$ cat src/rtl/power_level_sequencer.sv
// Ramps the power-stage level one LSB per STEP_CYC clocks toward the target chosen by a one-hot
// setting; a multi-hot setting latches a fault and ramps the level back to zero.
module power_level_sequencer #(
   parameter int W         = 8,
   parameter int TRAIN_LVL = 16,
   parameter int DUEL_LVL  = 64,
   parameter int BULK_LVL  = 255,
   parameter int STEP_CYC  = 4
) (
   input  logic         clk,
   input  logic         rst,
   input  logic [2:0]   powSet,
   input  logic         fault_clr,
   output logic [W-1:0] level,
   output logic [1:0]   mode,
   output logic         ramping,
   output logic         at_target,
   output logic         fault
);
   localparam int CW = $clog2(STEP_CYC);

   typedef enum logic [1:0] {OFF, RAMP, HOLD, FLT} state_t;

   state_t         state_q, state_d;
   logic [2:0]     pow_q;
   logic [W-1:0]   tgt_q, tgt_d, level_d;
   logic [CW-1:0]  step_q, step_d;
   logic [1:0]     mode_d;
   logic           ramping_d, at_target_d, fault_d;

   logic           dec_vld;
   logic [W-1:0]   dec_tgt;
   logic [1:0]     dec_mode;
   logic           step_now;
   logic [W-1:0]   step_lvl;

   always_comb begin
      dec_vld  = 1'b1;
      dec_tgt  = '0;
      dec_mode = 2'd0;
      case (pow_q)
         3'b000: ;
         3'b001: begin dec_tgt = W'(TRAIN_LVL); dec_mode = 2'd1; end
         3'b010: begin dec_tgt = W'(DUEL_LVL);  dec_mode = 2'd2; end
         3'b100: begin dec_tgt = W'(BULK_LVL);  dec_mode = 2'd3; end
         default: dec_vld = 1'b0;
      endcase
   end

   // In FAULT tgt_q is held at zero, so the same step arithmetic walks the level down.
   assign step_now = (step_q == CW'(STEP_CYC - 1));
   assign step_lvl = (level < tgt_q) ? level + W'(1) : level - W'(1);

   always_comb begin
      state_d     = state_q;
      level_d     = level;
      tgt_d       = tgt_q;
      step_d      = step_q;
      mode_d      = mode;
      ramping_d   = ramping;
      at_target_d = at_target;
      fault_d     = fault;

      if (!dec_vld && state_q != FLT) begin
         state_d     = FLT;
         fault_d     = 1'b1;
         mode_d      = 2'd0;
         at_target_d = 1'b0;
         tgt_d       = '0;
         step_d      = '0;
         ramping_d   = (level != '0);
      end else if (state_q == FLT) begin
         if (dec_vld && fault_clr && level == '0) begin
            state_d = OFF;
            fault_d = 1'b0;
            step_d  = '0;
         end else if (level != '0) begin
            if (step_now) begin
               step_d  = '0;
               level_d = step_lvl;
               if (step_lvl == '0)
                  ramping_d = 1'b0;
            end else begin
               step_d = step_q + CW'(1);
            end
         end
      end else begin
         case (state_q)
            OFF: begin
               if (dec_tgt != '0) begin
                  state_d   = RAMP;
                  tgt_d     = dec_tgt;
                  mode_d    = dec_mode;
                  step_d    = '0;
                  ramping_d = 1'b1;
               end
            end
            RAMP: begin
               if (dec_tgt != tgt_q) begin
                  tgt_d  = dec_tgt;
                  mode_d = dec_mode;
                  step_d = '0;
                  // A retarget that lands exactly on the current level settles at once.
                  if (dec_tgt == level) begin
                     state_d     = (dec_tgt != '0) ? HOLD : OFF;
                     ramping_d   = 1'b0;
                     at_target_d = (dec_tgt != '0);
                  end
               end else if (step_now) begin
                  step_d  = '0;
                  level_d = step_lvl;
                  if (step_lvl == tgt_q) begin
                     state_d     = (tgt_q != '0) ? HOLD : OFF;
                     ramping_d   = 1'b0;
                     at_target_d = (tgt_q != '0);
                  end
               end else begin
                  step_d = step_q + CW'(1);
               end
            end
            HOLD: begin
               if (dec_tgt != tgt_q) begin
                  state_d     = RAMP;
                  tgt_d       = dec_tgt;
                  mode_d      = dec_mode;
                  step_d      = '0;
                  ramping_d   = 1'b1;
                  at_target_d = 1'b0;
               end
            end
            default: ;
         endcase
      end
   end

   always_ff @(posedge clk or posedge rst) begin
      if (rst) begin
         state_q   <= OFF;
         pow_q     <= '0;
         tgt_q     <= '0;
         step_q    <= '0;
         level     <= '0;
         mode      <= 2'd0;
         ramping   <= 1'b0;
         at_target <= 1'b0;
         fault     <= 1'b0;
      end else begin
         state_q   <= state_d;
         pow_q     <= powSet;
         tgt_q     <= tgt_d;
         step_q    <= step_d;
         level     <= level_d;
         mode      <= mode_d;
         ramping   <= ramping_d;
         at_target <= at_target_d;
         fault     <= fault_d;
      end
   end
endmodule

$ cat config.mk
export PLATFORM = ihp-sg13g2
export DESIGN_NAME = power_level_sequencer
export DESIGN_NICKNAME = d
export VERILOG_FILES = /design/src/rtl/power_level_sequencer.sv
export SDC_FILE = /design/constraint.sdc
export NUM_CORES = 1
export LEC_CHECK = 0
export BUFFER_PORTS_ARGS = -buffer_cell sg13g2_buf_2
export CAP_MARGIN = 20
export CORE_AREA = 18 18 116 119
export DETAILED_ROUTE_END_ITERATION = 8
export DIE_AREA = 0 0 134 137
export PLACE_DENSITY = 0.55
export SETUP_SLACK_MARGIN = 0.2
export SKIP_CTS_REPAIR_TIMING = 1
export SYNTH_ARGS = -nofsm -noshare
export SYNTH_HDL_FRONTEND = slang
export SYNTH_SLANG_ARGS = --single-unit
$ cat constraint.sdc
create_clock -name clk -period 2.7 [get_ports clk]
set_input_delay 0.405 -clock clk [delete_from_list [all_inputs] [get_ports clk]]
set_output_delay 0.405 -clock clk [all_outputs]
set_load 0.02 [all_outputs]
# Yosys cells after proc, flatten, opt, wreduce, memory -nomap -nowiden
# Cells that the tools add are included.
# word_totals
regBits	28
out_inout_bits	13
input_bits	6
# op_classes
n_mux	65
add_sub_neg	3
bitwise_logic	1
n_reduce_logical	26
magnitude_cmp	1
n_eq_ne	32
# ops
op	count
8-bit 2-to-1 mux	11
2-bit 2-to-1 mux	23
8-bit one-hot mux with 3 select lines	1
8-bit nonzero test	3
1-bit 2-to-1 mux	23
4-bit != test, second input constant	5
2-bit one-hot mux with 3 select lines	3
8-bit equality test	2
8-bit zero test	2
8-bit one-hot mux with 2 select lines	1
3-bit != test, second input constant	5
5-bit != test, second input constant	3
2-bit != test, second input constant	5
10-bit AND reduction	1
8-bit by 1-bit adder with 8-bit output, second input constant	1
8-bit less-than comparator	1
8-bit != test	1
4-bit AND reduction	2
8-bit by 1-bit subtractor with 8-bit output, second input constant	1
7-bit AND reduction	1
2-bit equality test, second input constant	3
3-bit by 2-bit != test with 1-bit output, second input constant	2
6-bit AND reduction	1
2-bit nonzero test	3
other kinds (21)	24

# Longest topological paths before layout
# Gate-level depths: netlist (run 1).
# logic_depth
depth_word	9
mapped_depth	11
depth_no_buf	9

# Worst setup path before layout (run 1)
# OpenSTA, ideal clock, no wires.
# synth_path
kind	reg-to-reg
from	register level[3]
to	register at_target
arrival_time_ns	1.697
path_stages_with_launch	12
n_path_buf	2
setup_slack_ns	0.883
required_ns	2.580
setup_time_ns	0.120
period_less_slack_ns	1.817
cell_sequence	dfrbpq_1 buf_8 and4_2 nand4_1 and4_1 buf_4 o21ai_1 xnor2_1 nand4_1 a21o_1 nor4_2 nand3b_1
# synth_between
elab_chain_len	5
# synth_lines
item	line	source
from (decl)	14	output logic [W-1:0] level,
from (signal assigned)	152	level <= level_d;
8-bit by 1-bit subtractor with 8-bit output, or another cell as far along	52	assign step_lvl = (level < tgt_q) ? level + W'(1) : level - W'(1);
8-bit 2-to-1 mux	52	
8-bit equality test	112	if (step_lvl == tgt_q) begin
4-bit != test (no source line)	-	
6-bit AND reduction (no source line) (*)	-	
to (signal assigned)	155	at_target <= at_target_d;
to (decl)	17	output logic at_target,
# Mark *: on every way between the ends. The rest lies on a longest branch, timed or not.
# A chain may end at the register's enable or synchronous reset.

# Worst setup path in the final report (run 1)
# layout_path
from	register level[0]
to	register at_target
# Same word-level chain as after synthesis.

==> results of run 1 <==
-- how the worst max path moves through the flow --
stage / start / to / slack, ns / depth (start not counted)
after floorplan: level[3] / at_target / 0.88 / 11
after global placement: level[0] / at_target / 0.71 / 10
after detailed placement: level[0] / at_target / 0.71 / 10
after CTS: level[0] / at_target / 0.69 / 10
after global routing: level[0] / at_target / 0.47 / 10
final: level[0] / at_target / 0.67 / 10
-- cell families after synthesis --
logic type / share of synthesized area
simple gates: 0.3194
compound gates: 0.2164
buf+inv: 0.07375
flops: 0.3008
xor+xnor: 0.06791
mux: 0.02175
-- metrics by stage --
step	std cells	power, W	setup WS, ns	utilization
global route	294	0.001992	0.4694	0.3806
finish	294	0.001838	0.6663	0.3806
floorplan	264	0.001456	0.8834	-
detailed placement	286	0.001679	0.7111	0.3714
global placement	286	0.001694	0.7115	0.3714
CTS	294	0.001840	0.6872	0.3806
-- per-layer routing --
metal   vias to the layer above  global-route usage  routed length (um)
Metal5                        -                   0                  14
Metal4                        3                   0                 188
Metal3                       44             0.09453                3406
Metal2                      904              0.1307                3573
Metal1                     1020                   -                   -
-- cells in the mapped netlist --
library cell	count
buf_4	1
nand4_1	9
buf_8	3
or3_1	1
or2_1	7
mux4_1	1
a21oi_1	21
and2_1	2
buf_1	14
a221oi_1	4
nand3_1	16
xor2_1	4
or4_1	2
dfrbpq_1	21
nor2b_1	5
nor2_1	22
xnor2_1	12
and4_1	4
and3_1	2
inv_1	12
nor4_2	1
nand3b_1	2
nand2_1	24
nor3_1	4
mux2_1	2
a21o_1	7
o21ai_1	36
nor4_1	5
a22oi_1	7
and4_2	1
nand2b_1	12
-- worst reg2reg max path, delay by kind of cell, from the launching register on --
kind,cells,stage delay [ns]
flip-flops,1,0.26
AND/OR/NAND/NOR,6,0.92
buffers and inverters,1,0.14
AO/OA/AOI/OAI,3,0.60
-- registers in the layout (all words and copies together), names as in the netlist --
register / flops
mode: 1
ramping: 1
pow_q: 3
step_q: 2
at_target: 1
fault: 1
tgt_q: 2
state_q: 2
level: 8
-- power groups by stage --
stage | Clock [W] | Sequential, W | Combinational, W
floorplan | 0 | 0.000654 | 0.000802
global placement | 0 | 0.000639 | 0.00106
detailed placement | 0 | 0.000642 | 0.00104
CTS | 0.000158 | 0.000636 | 0.00105
global route | 0.000168 | 0.000651 | 0.00117
finish | 0.000151 | 0.000635 | 0.00105
-- layout make-up --
| cell class | instances | area (um2) | area share |
|---|---|---|---|
| multi-input cells | 213 | 2139 | 0.5869 |
| inverters | 12 | 65.32 | 0.01792 |
| repair buffers | 40 | 323.0 | 0.08860 |
| clock buffers | 5 | 72.58 | 0.01991 |
| flip-flops and latches | 21 | 1029 | 0.2822 |
| clock inverters | 3 | 16.33 | 0.004480 |
==> results.sh, run 1 <==
export IMPL_rsz0062_at_grt="no"
export IMPL_setup_viol=0
export IMPL_portBuffers=18
export IMPL_grt_pass1_vias=1991
export IMPL_cpLargestDelayFamily="simple AND/OR/NAND/NOR gates"
export IMPL_netSwitchingFraction=0.4227
export IMPL_final_cell_mix="o21ai_1, nand2_1, nor2_1, buf_1"
export IMPL_drive_gt1_frac=0.08503
export IMPL_ctsRootBufferMaster="buf_4"
export IMPL_p_sw_w=0.0007772
export IMPL_leakagePower_nw=376.8
export IMPL_die_area_um2=18360
export IMPL_clk_latency_ns=0.20
export IMPL_htreeDepth=2
export IMPL_dp_hpwl_mm=5.633
export IMPL_yosysUniqueCellTypes=31
export IMPL_ant_nets=0
export IMPL_layout_min_cycle_time_ns=2.034
export IMPL_crit_path_top_delay_cell="dfrbpq_1"
export IMPL_slew_violations=0
export IMPL_power_density_nw_per_um2=504.4
export IMPL_hold_slack_ns=0.2916
export IMPL_cts_tree="done"
export IMPL_rr_endpoint="at_target"
export IMPL_arrival_ns=2.11
export IMPL_fin_nets=299
export IMPL_mostFrequentLayoutCell="o21ai_1"
export IMPL_mappedNetlistArea_um2=3420
export IMPL_min_delay_start="ramping"
export IMPL_grt_pass1_wl_mm=11.76
export IMPL_worstHoldPathCells=2
export IMPL_clk_pin_slew_ns=0.05
export IMPL_die_h_um=137
export IMPL_regToRegStartpoint="level[0]"
export IMPL_tightest_slew_ns=0.3920
export IMPL_core_um2=9576
export IMPL_power_frac_comb=0.572
export IMPL_cts_buffer_depth=2
export IMPL_path_max_fanout=7
export IMPL_rrSetupSlack_ns=0.67
export IMPL_seqPwrFrac=0.345
export IMPL_p_clk_frac=0.082
export IMPL_vias=1971
export IMPL_grt_usage=0.05546
export IMPL_fin_area_um2=3645
export IMPL_avgSynthCellArea_um2=12.96
export IMPL_vdd_drop_max_uv=3661
export IMPL_finalHoldViolCount=0
export IMPL_p_int_w=0.001061
export IMPL_cp_end_kind="register"
export IMPL_yosysWarningCount=1
export IMPL_antenna_found_initial=0
export IMPL_fillers=665
export IMPL_firstDrtPassIters=4
export IMPL_worstSetupPathType="reg -> reg"
export IMPL_syn_instance_count=264
export IMPL_area_growth_pct=6.578
export IMPL_start_kind="register"
export IMPL_floorplan_initialDensity=0.3571
export IMPL_final_setup_tns_ns=0
export IMPL_grt_overflow=0
export IMPL_wire_per_inst_um=24.43
export IMPL_dpl_instance_area_um2=3556
export IMPL_max_freq_ghz=0.4917
export IMPL_grt_max_degree=9
export IMPL_die_w_um=134
export IMPL_worstPathRequired_ns=2.78
export IMPL_synth_top_cell_area_share=0.3008
export IMPL_hold_path_class="reg -> reg"
export IMPL_antennaDiodeCount=0
export IMPL_holdPathEnd="ramping"
export IMPL_worstRegToRegCells=10
export IMPL_routed_wl_mm=7.182
export IMPL_slew_headroom=0.8437
export IMPL_skew_ns=0.006981
export IMPL_fin_crit_sh=0.7532
export IMPL_drt_iter0_drc=142
export IMPL_mappedNetlistNets=270
export IMPL_synth_area_leaders="dfrbpq_1, o21ai_1, a21oi_1"
export IMPL_slowest_delay_ns=0.26
export IMPL_nWellTaps=0
export IMPL_fanout_violations=0
export IMPL_drv_cap=0
export IMPL_crit_buf_inv=1
export IMPL_place_congestion=0.4760
export IMPL_status="finished, final reports clean"
export IMPL_ys_seq_area_frac=0.3008
export IMPL_clkSinkCount=21
export IMPL_yosysTopAreaCell="dfrbpq_1"
export IMPL_drc_errors=0
export IMPL_fp_row_count=26
export IMPL_via_per_inst=6.704
export IMPL_synth_seq_cells=21
export IMPL_numCtsBuffers=5
export IMPL_ios=19
export IMPL_path_cells="and4_2 > nand4_1 > and4_1 > buf_1 > o21ai_1 > a21o_1 > nand4_1 > a21o_1 > nor4_2 > nand3b_1"
(Power assumes the default switching activity.)
==> run 2: changes to the inputs <==
Settings changed: ABC_AREA from default to 1, CORE_AREA 18 18 116 119 to 18 18 108 111, DIE_AREA 0 0 134 137 to 0 0 126 129, PLACE_DENSITY 0.55 to 0.56.
Clock period 2.7 ns to 1.95 ns, I/O delays scaled along.
==> results.sh, run 2 <==
export IMPL_worstPathRequired_ns=2.03
export IMPL_hold_path_class="in -> reg"
export IMPL_cts_tree="done"
export IMPL_floorplan_initialDensity=0.3581
export IMPL_routed_wl_mm=6.151
export IMPL_die_area_um2=16250
export IMPL_drt_metal2_wl_mm=3.448
export IMPL_synth_top_cell_area_share=0.3528
export IMPL_yosysTopAreaCell="dfrbpq_1"
export IMPL_slew_violations=0
export IMPL_avgSynthCellArea_um2=12.25
export IMPL_vdd_drop_max_uv=6596
export IMPL_violations="negative setup slack"
export IMPL_wl_metal4_um=201
export IMPL_status="complete, but fails checks"
export IMPL_core_um2=8143
export IMPL_place_congestion=0.4546
export IMPL_mappedNetlistNets=244
export IMPL_dp_hpwl_mm=4.705
export IMPL_setup_viol=4
export IMPL_slew_headroom=0.9084
export IMPL_max_freq_ghz=0.4888
export IMPL_finalHoldViolCount=0
export IMPL_final_cell_mix="buf_1, nand2_1, inv_1"
export IMPL_rsz0062_at_grt="yes"
export IMPL_yosysWarningCount=1
export IMPL_ant_nets=0
export IMPL_postSynth_topFlopCell="dfrbpq_1"
export IMPL_yosysMostFrequentCell="nand2_1"
export IMPL_syn_instance_count=238
export IMPL_top_register="level"
export IMPL_wire_per_inst_um=19.65
export IMPL_antennaDiodeCount=0
export IMPL_nWellTaps=0
export IMPL_drc_errors=0
export IMPL_die_w_um=126
export IMPL_drive_gt1_frac=0.1981
export IMPL_path_max_fanout=6
export IMPL_power_density_nw_per_um2=707.7
export IMPL_ios=19
export IMPL_numCtsBuffers=5
export IMPL_clkSinkCount=21
export IMPL_grt_usage=0.05347
export IMPL_tightest_slew_ns=0.2296
export IMPL_grt_max_degree=9
export IMPL_fin_ws_ns=-0.09572
export IMPL_grt_pass1_wl_mm=9.489
export IMPL_via_per_inst=5.422
export IMPL_fin_nets=318
export IMPL_vias=1697
export IMPL_fp_row_count=24
export IMPL_mostFrequentLayoutCell="buf_1"
export IMPL_synth_area_leaders="dfrbpq_1, nand2_1, a21oi_1"
export IMPL_metal3WireLength_mm=2.501
export IMPL_antenna_found_initial=0
export IMPL_synth_common_cells="nand2_1, inv_1, nor2_1"
export IMPL_start_kind="register"
export IMPL_reg_top3="level (8), pow_q (3)"
export IMPL_skew_ns=0.002983
export IMPL_leakagePower_nw=292.4
export IMPL_area_growth_pct=22.78
export IMPL_finalPower_w=0.002534
export IMPL_synth_simple_area_share=0.3535
export IMPL_clk_latency_ns=0.19
export IMPL_synthXorXnorAreaFrac=0.07468
export IMPL_synth_seq_cells=21
export IMPL_largest_reg_flops=8
export IMPL_dpl_worst_slack_ns=-0.04244
export IMPL_fillers=559
export IMPL_grt_overflow=0
export IMPL_yosysUniqueCellTypes=28
export IMPL_mappedNetlistArea_um2=2916
export IMPL_die_h_um=129
export IMPL_drv_cap=0
export IMPL_worstSetupPathType="reg -> reg"
export IMPL_hold_slack_ns=0.1840
export IMPL_ctsRootBufferMaster="buf_4"
export IMPL_synth_compound_area_frac=0.1251
export IMPL_firstDrtPassIters=4
export IMPL_arrival_ns=2.13
export IMPL_layout_min_cycle_time_ns=2.046
export IMPL_htreeDepth=2
export IMPL_cts_buffer_depth=2
export IMPL_cp_end_kind="register"
export IMPL_ys_seq_area_frac=0.3528
export IMPL_drt_iter0_drc=134
export IMPL_synth_comb_area_leader="simple AND/OR/NAND/NOR gates"
export IMPL_synth_mux_area_frac=0
export IMPL_fanout_violations=0
export IMPL_fin_crit_sh=1.049
export IMPL_clk_pin_slew_ns=0.04
export IMPL_portBuffers=18
export IMPL_grt_pass1_vias=1631
-- run 2: final timing paths --
check	from	end	slack [ns]	cells past startpoint
hold reg to reg	step_q[1]	step_q[1]	0.29	2
setup reg to reg	level[5]	state_q[1]	-0.1	20
max in group asynchronous	rst	level[7]	1.21	3
min in group asynchronous	rst	state_q[0]	0.44	2
hold / removal	powSet[2]	pow_q[2]	0.18	1
setup / recovery	level[5]	state_q[1]	-0.1	20
-- run 2: cell type report --
cell class                      instances  area, um2  area share
Multi-Input combinational cell        176       1647      0.4602
Sequential cell                        21       1045      0.2919
Timing Repair Buffer                   72      586.1      0.1637
Inverter                               36      212.3     0.05930
Clock buffer                            5      72.58     0.02027
Clock inverter                          3      16.33    0.004562
-- run 2: logic make-up (layout without fill, tap and decap cells) --
group	after synthesis	in the layout
flip-flops	21	21
AND/OR/NAND/NOR	122	122
buffers and inverters	41	116
AO/OA/AOI/OAI	39	39
XOR/XNOR	15	15
-- run 2: through the flow --
step                  util  std cells  area (um2)  TNS [ns]
detailed placement  0.4066        285        3311   -0.1176
global placement    0.4066        285        3311  -0.09149
floorplan                -        238        2945         0
CTS                 0.4176        293        3400   -0.2237
global route        0.4396        313        3580   -0.8597
finish              0.4396        313        3580   -0.3448
-- run 2: metal layers --
metal | GRT usage | vias to the layer above | part of all wire
Metal1 | - | 926 | -
Metal2 | 0.1436 | 732 | 0.56
Metal3 | 0.07944 | 39 | 0.41
Metal4 | 0 | 0 | 0.033
Metal5 | 0 | - | 0
-- run 2: report_power, final --
part           total (W)  switching [W]  internal [W]
sequential      0.000839      0.0000663      0.000773
combinational    0.00149       0.000866      0.000628
clock           0.000200       0.000101     0.0000991
-- run 2: critical path: stages, from the launching register on --
cell	delay, ns
dfrbpq_2	0.22
nand2_2	0.06
nor2_2	0.08
nand2_2	0.06
nand2_2	0.04
nand2_2	0.05
nand3_1	0.06
buf_4	0.11
nor2b_2	0.04
o21ai_1	0.14
buf_1	0.12
xnor2_1	0.14
nand4_1	0.16
a22oi_1	0.14
o21ai_1	0.09
nor3_2	0.11
nand2_2	0.06
nand2_2	0.07
nand3_1	0.10
nand2_1	0.05
nand2_1	0.04
==> run 3: changes to the inputs <==
Settings changed: CORE_AREA 18 18 108 111 to 18 18 92 95, DIE_AREA 0 0 126 129 to 0 0 110 113, PLACE_DENSITY 0.56 to 0.77.
==> results.sh, run 3 (synthesis results as in run 2) <==
export IMPL_dp_hpwl_mm=4.419
export IMPL_layout_min_cycle_time_ns=2.050
export IMPL_slew_violations=0
export IMPL_area_growth_pct=25.82
export IMPL_setup_viol=4
export IMPL_cts_buffer_depth=2
export IMPL_fanout_violations=0
export IMPL_fillers=305
export IMPL_tightest_slew_ns=0.2247
export IMPL_clk_pin_slew_ns=0.05
export IMPL_fin_ws_ns=-0.1001
export IMPL_p_clk_frac=0.081
export IMPL_slowest_delay_ns=0.22
export IMPL_drive_gt1_frac=0.2055
export IMPL_grt_overflow=0
export IMPL_clk_latency_ns=0.20
export IMPL_status="complete, but fails checks"
export IMPL_arrival_ns=2.13
export IMPL_worstPathRequired_ns=2.03
export IMPL_core_um2=5552
export IMPL_path_cells="nand2_2 > nor2_2 > nand2_1 > nand2_1 > nand2_2 > nand3_1 > buf_2 > buf_2 > nor2_2 > nand2b_2 > nor2b_2 > nand3_1 > o21ai_1 > xnor2_1 > o21ai_1 > nor3_2 > nand2_2 > nand2_2 > nand3_1 > nand2_1 > nand2_1"
export IMPL_p_int_w=0.001528
export IMPL_vias=1815
export IMPL_power_frac_comb=0.593
export IMPL_cts_tree="done"
export IMPL_final_util=0.6608
export IMPL_place_congestion=0.4716
export IMPL_multiInputGateArea_um2=1664
export IMPL_drc_errors=0
export IMPL_wire_per_inst_um=19.10
export IMPL_regToRegStartpoint="level[7]"
export IMPL_reg_top3="level (8), pow_q (3)"
export IMPL_portBuffers=18
export IMPL_max_freq_ghz=0.4878
export IMPL_nWellTaps=0
export IMPL_final_cell_mix="buf_1, nand2_1, inv_1"
export IMPL_drv_cap=0
export IMPL_top_register="level"
export IMPL_finalHoldViolCount=0
export IMPL_hold_path_class="in -> reg"
export IMPL_antennaDiodeCount=0
export IMPL_leakagePower_nw=134.0
export IMPL_ant_nets=0
export IMPL_routed_wl_mm=6.227
export IMPL_slew_headroom=0.9104
export IMPL_dpl_worst_slack_ns=0.004689
export IMPL_rsz0062_at_grt="yes"
export IMPL_floorplan_initialDensity=0.5252
export IMPL_fin_nets=331
export IMPL_grt_max_degree=9
export IMPL_fp_row_count=20
export IMPL_path_max_fanout=6
export IMPL_via_per_inst=5.567
export IMPL_netSwitchingFraction=0.4123
export IMPL_grt_pass1_vias=1644
export IMPL_grt_pass1_wl_mm=9.439
export IMPL_min_delay_start="powSet[1]"
export IMPL_power_density_nw_per_um2=708.7
export IMPL_ios=19
export IMPL_mostFrequentLayoutCell="buf_1"
export IMPL_crit_path_top_delay_cell="dfrbpq_2"
export IMPL_cp_end_kind="register"
export IMPL_hold_slack_ns=0.1847
export IMPL_vdd_drop_max_uv=3658
export IMPL_seqCellArea_um2=1045
export IMPL_p_sw_w=0.001072
export IMPL_die_w_um=110
export IMPL_start_kind="register"
export IMPL_clkSinkCount=21
export IMPL_numCtsBuffers=5
export IMPL_drt_iter0_drc=130
export IMPL_grt_usage=0.06907
export IMPL_skew_ns=0.007221
export IMPL_ctsRootBufferMaster="buf_4"
export IMPL_firstDrtPassIters=4
export IMPL_die_h_um=113
export IMPL_die_area_um2=12430
export IMPL_startpoint="level[7]"
export IMPL_worstSetupPathType="reg -> reg"
export IMPL_fin_crit_sh=1.051
export IMPL_htreeDepth=2
export IMPL_antenna_found_initial=0
export IMPL_largest_reg_flops=8
export IMPL_violations="negative setup slack"
export IMPL_seqPwrFrac=0.326
-- run 3: final timing paths --
| path | endpoint | slack [ns] | depth (start not counted) |
|---|---|---|---|
| max in group asynchronous | mode[0] | 1.22 | 3 |
| max | state_q[1] | -0.10 | 21 |
| max reg2reg | state_q[1] | -0.10 | 21 |
| min in group asynchronous | ramping | 0.44 | 2 |
| min reg2reg | at_target | 0.29 | 2 |
| min | pow_q[1] | 0.18 | 1 |
-- run 3: critical path, delay by kind of cell (launching register included) --
family / cells / cell delay, ns
AOI/OAI and AO/OA: 2 / 0.21
xor gates and xnor gates: 1 / 0.20
buffers and inverters: 2 / 0.22
DFF: 1 / 0.22
and+or+nand+nor: 16 / 1.09
-- run 3: final cells by class --
type	count	share of cell area
Multi-Input combinational cell	176	0.4535
Timing Repair Buffer	85	0.1790
Sequential cell	21	0.2849
Clock inverter	3	0.004451
Inverter	36	0.05836
Clock buffer	5	0.01978
-- run 3: per-layer routing --
layer	wire length, um	GRT usage	part of all wire
Metal2	3342	0.1978	0.54
Metal3	2469	0.09266	0.40
Metal4	415	0.002837	0.067
Metal5	0	0	0
-- run 3: stage by stage --
stage                     TNS, ns  instance area [um2]  total power (W)  instances
after global placement          0                 3297         0.002148        286
after floorplan                 0                 2945         0.001801        238
after detailed placement        0                 3297         0.002172        286
after CTS                 -0.1009                 3386         0.002395        294
after global routing       -1.118                 3669         0.002820        326
final                     -0.3364                 3669         0.002600        326
-- run 3: power groups by stage --
stage / clock [W] / combinational (W) / sequential [W]
6_report: 0.000210 / 0.00154 / 0.000848
3_5_place_dp: 0 / 0.00132 / 0.000856
2_1_floorplan: 0 / 0.000899 / 0.000902
4_1_cts: 0.000217 / 0.00133 / 0.000848
5_1_grt: 0.000237 / 0.00172 / 0.000860
3_3_place_gp: 0 / 0.00129 / 0.000854
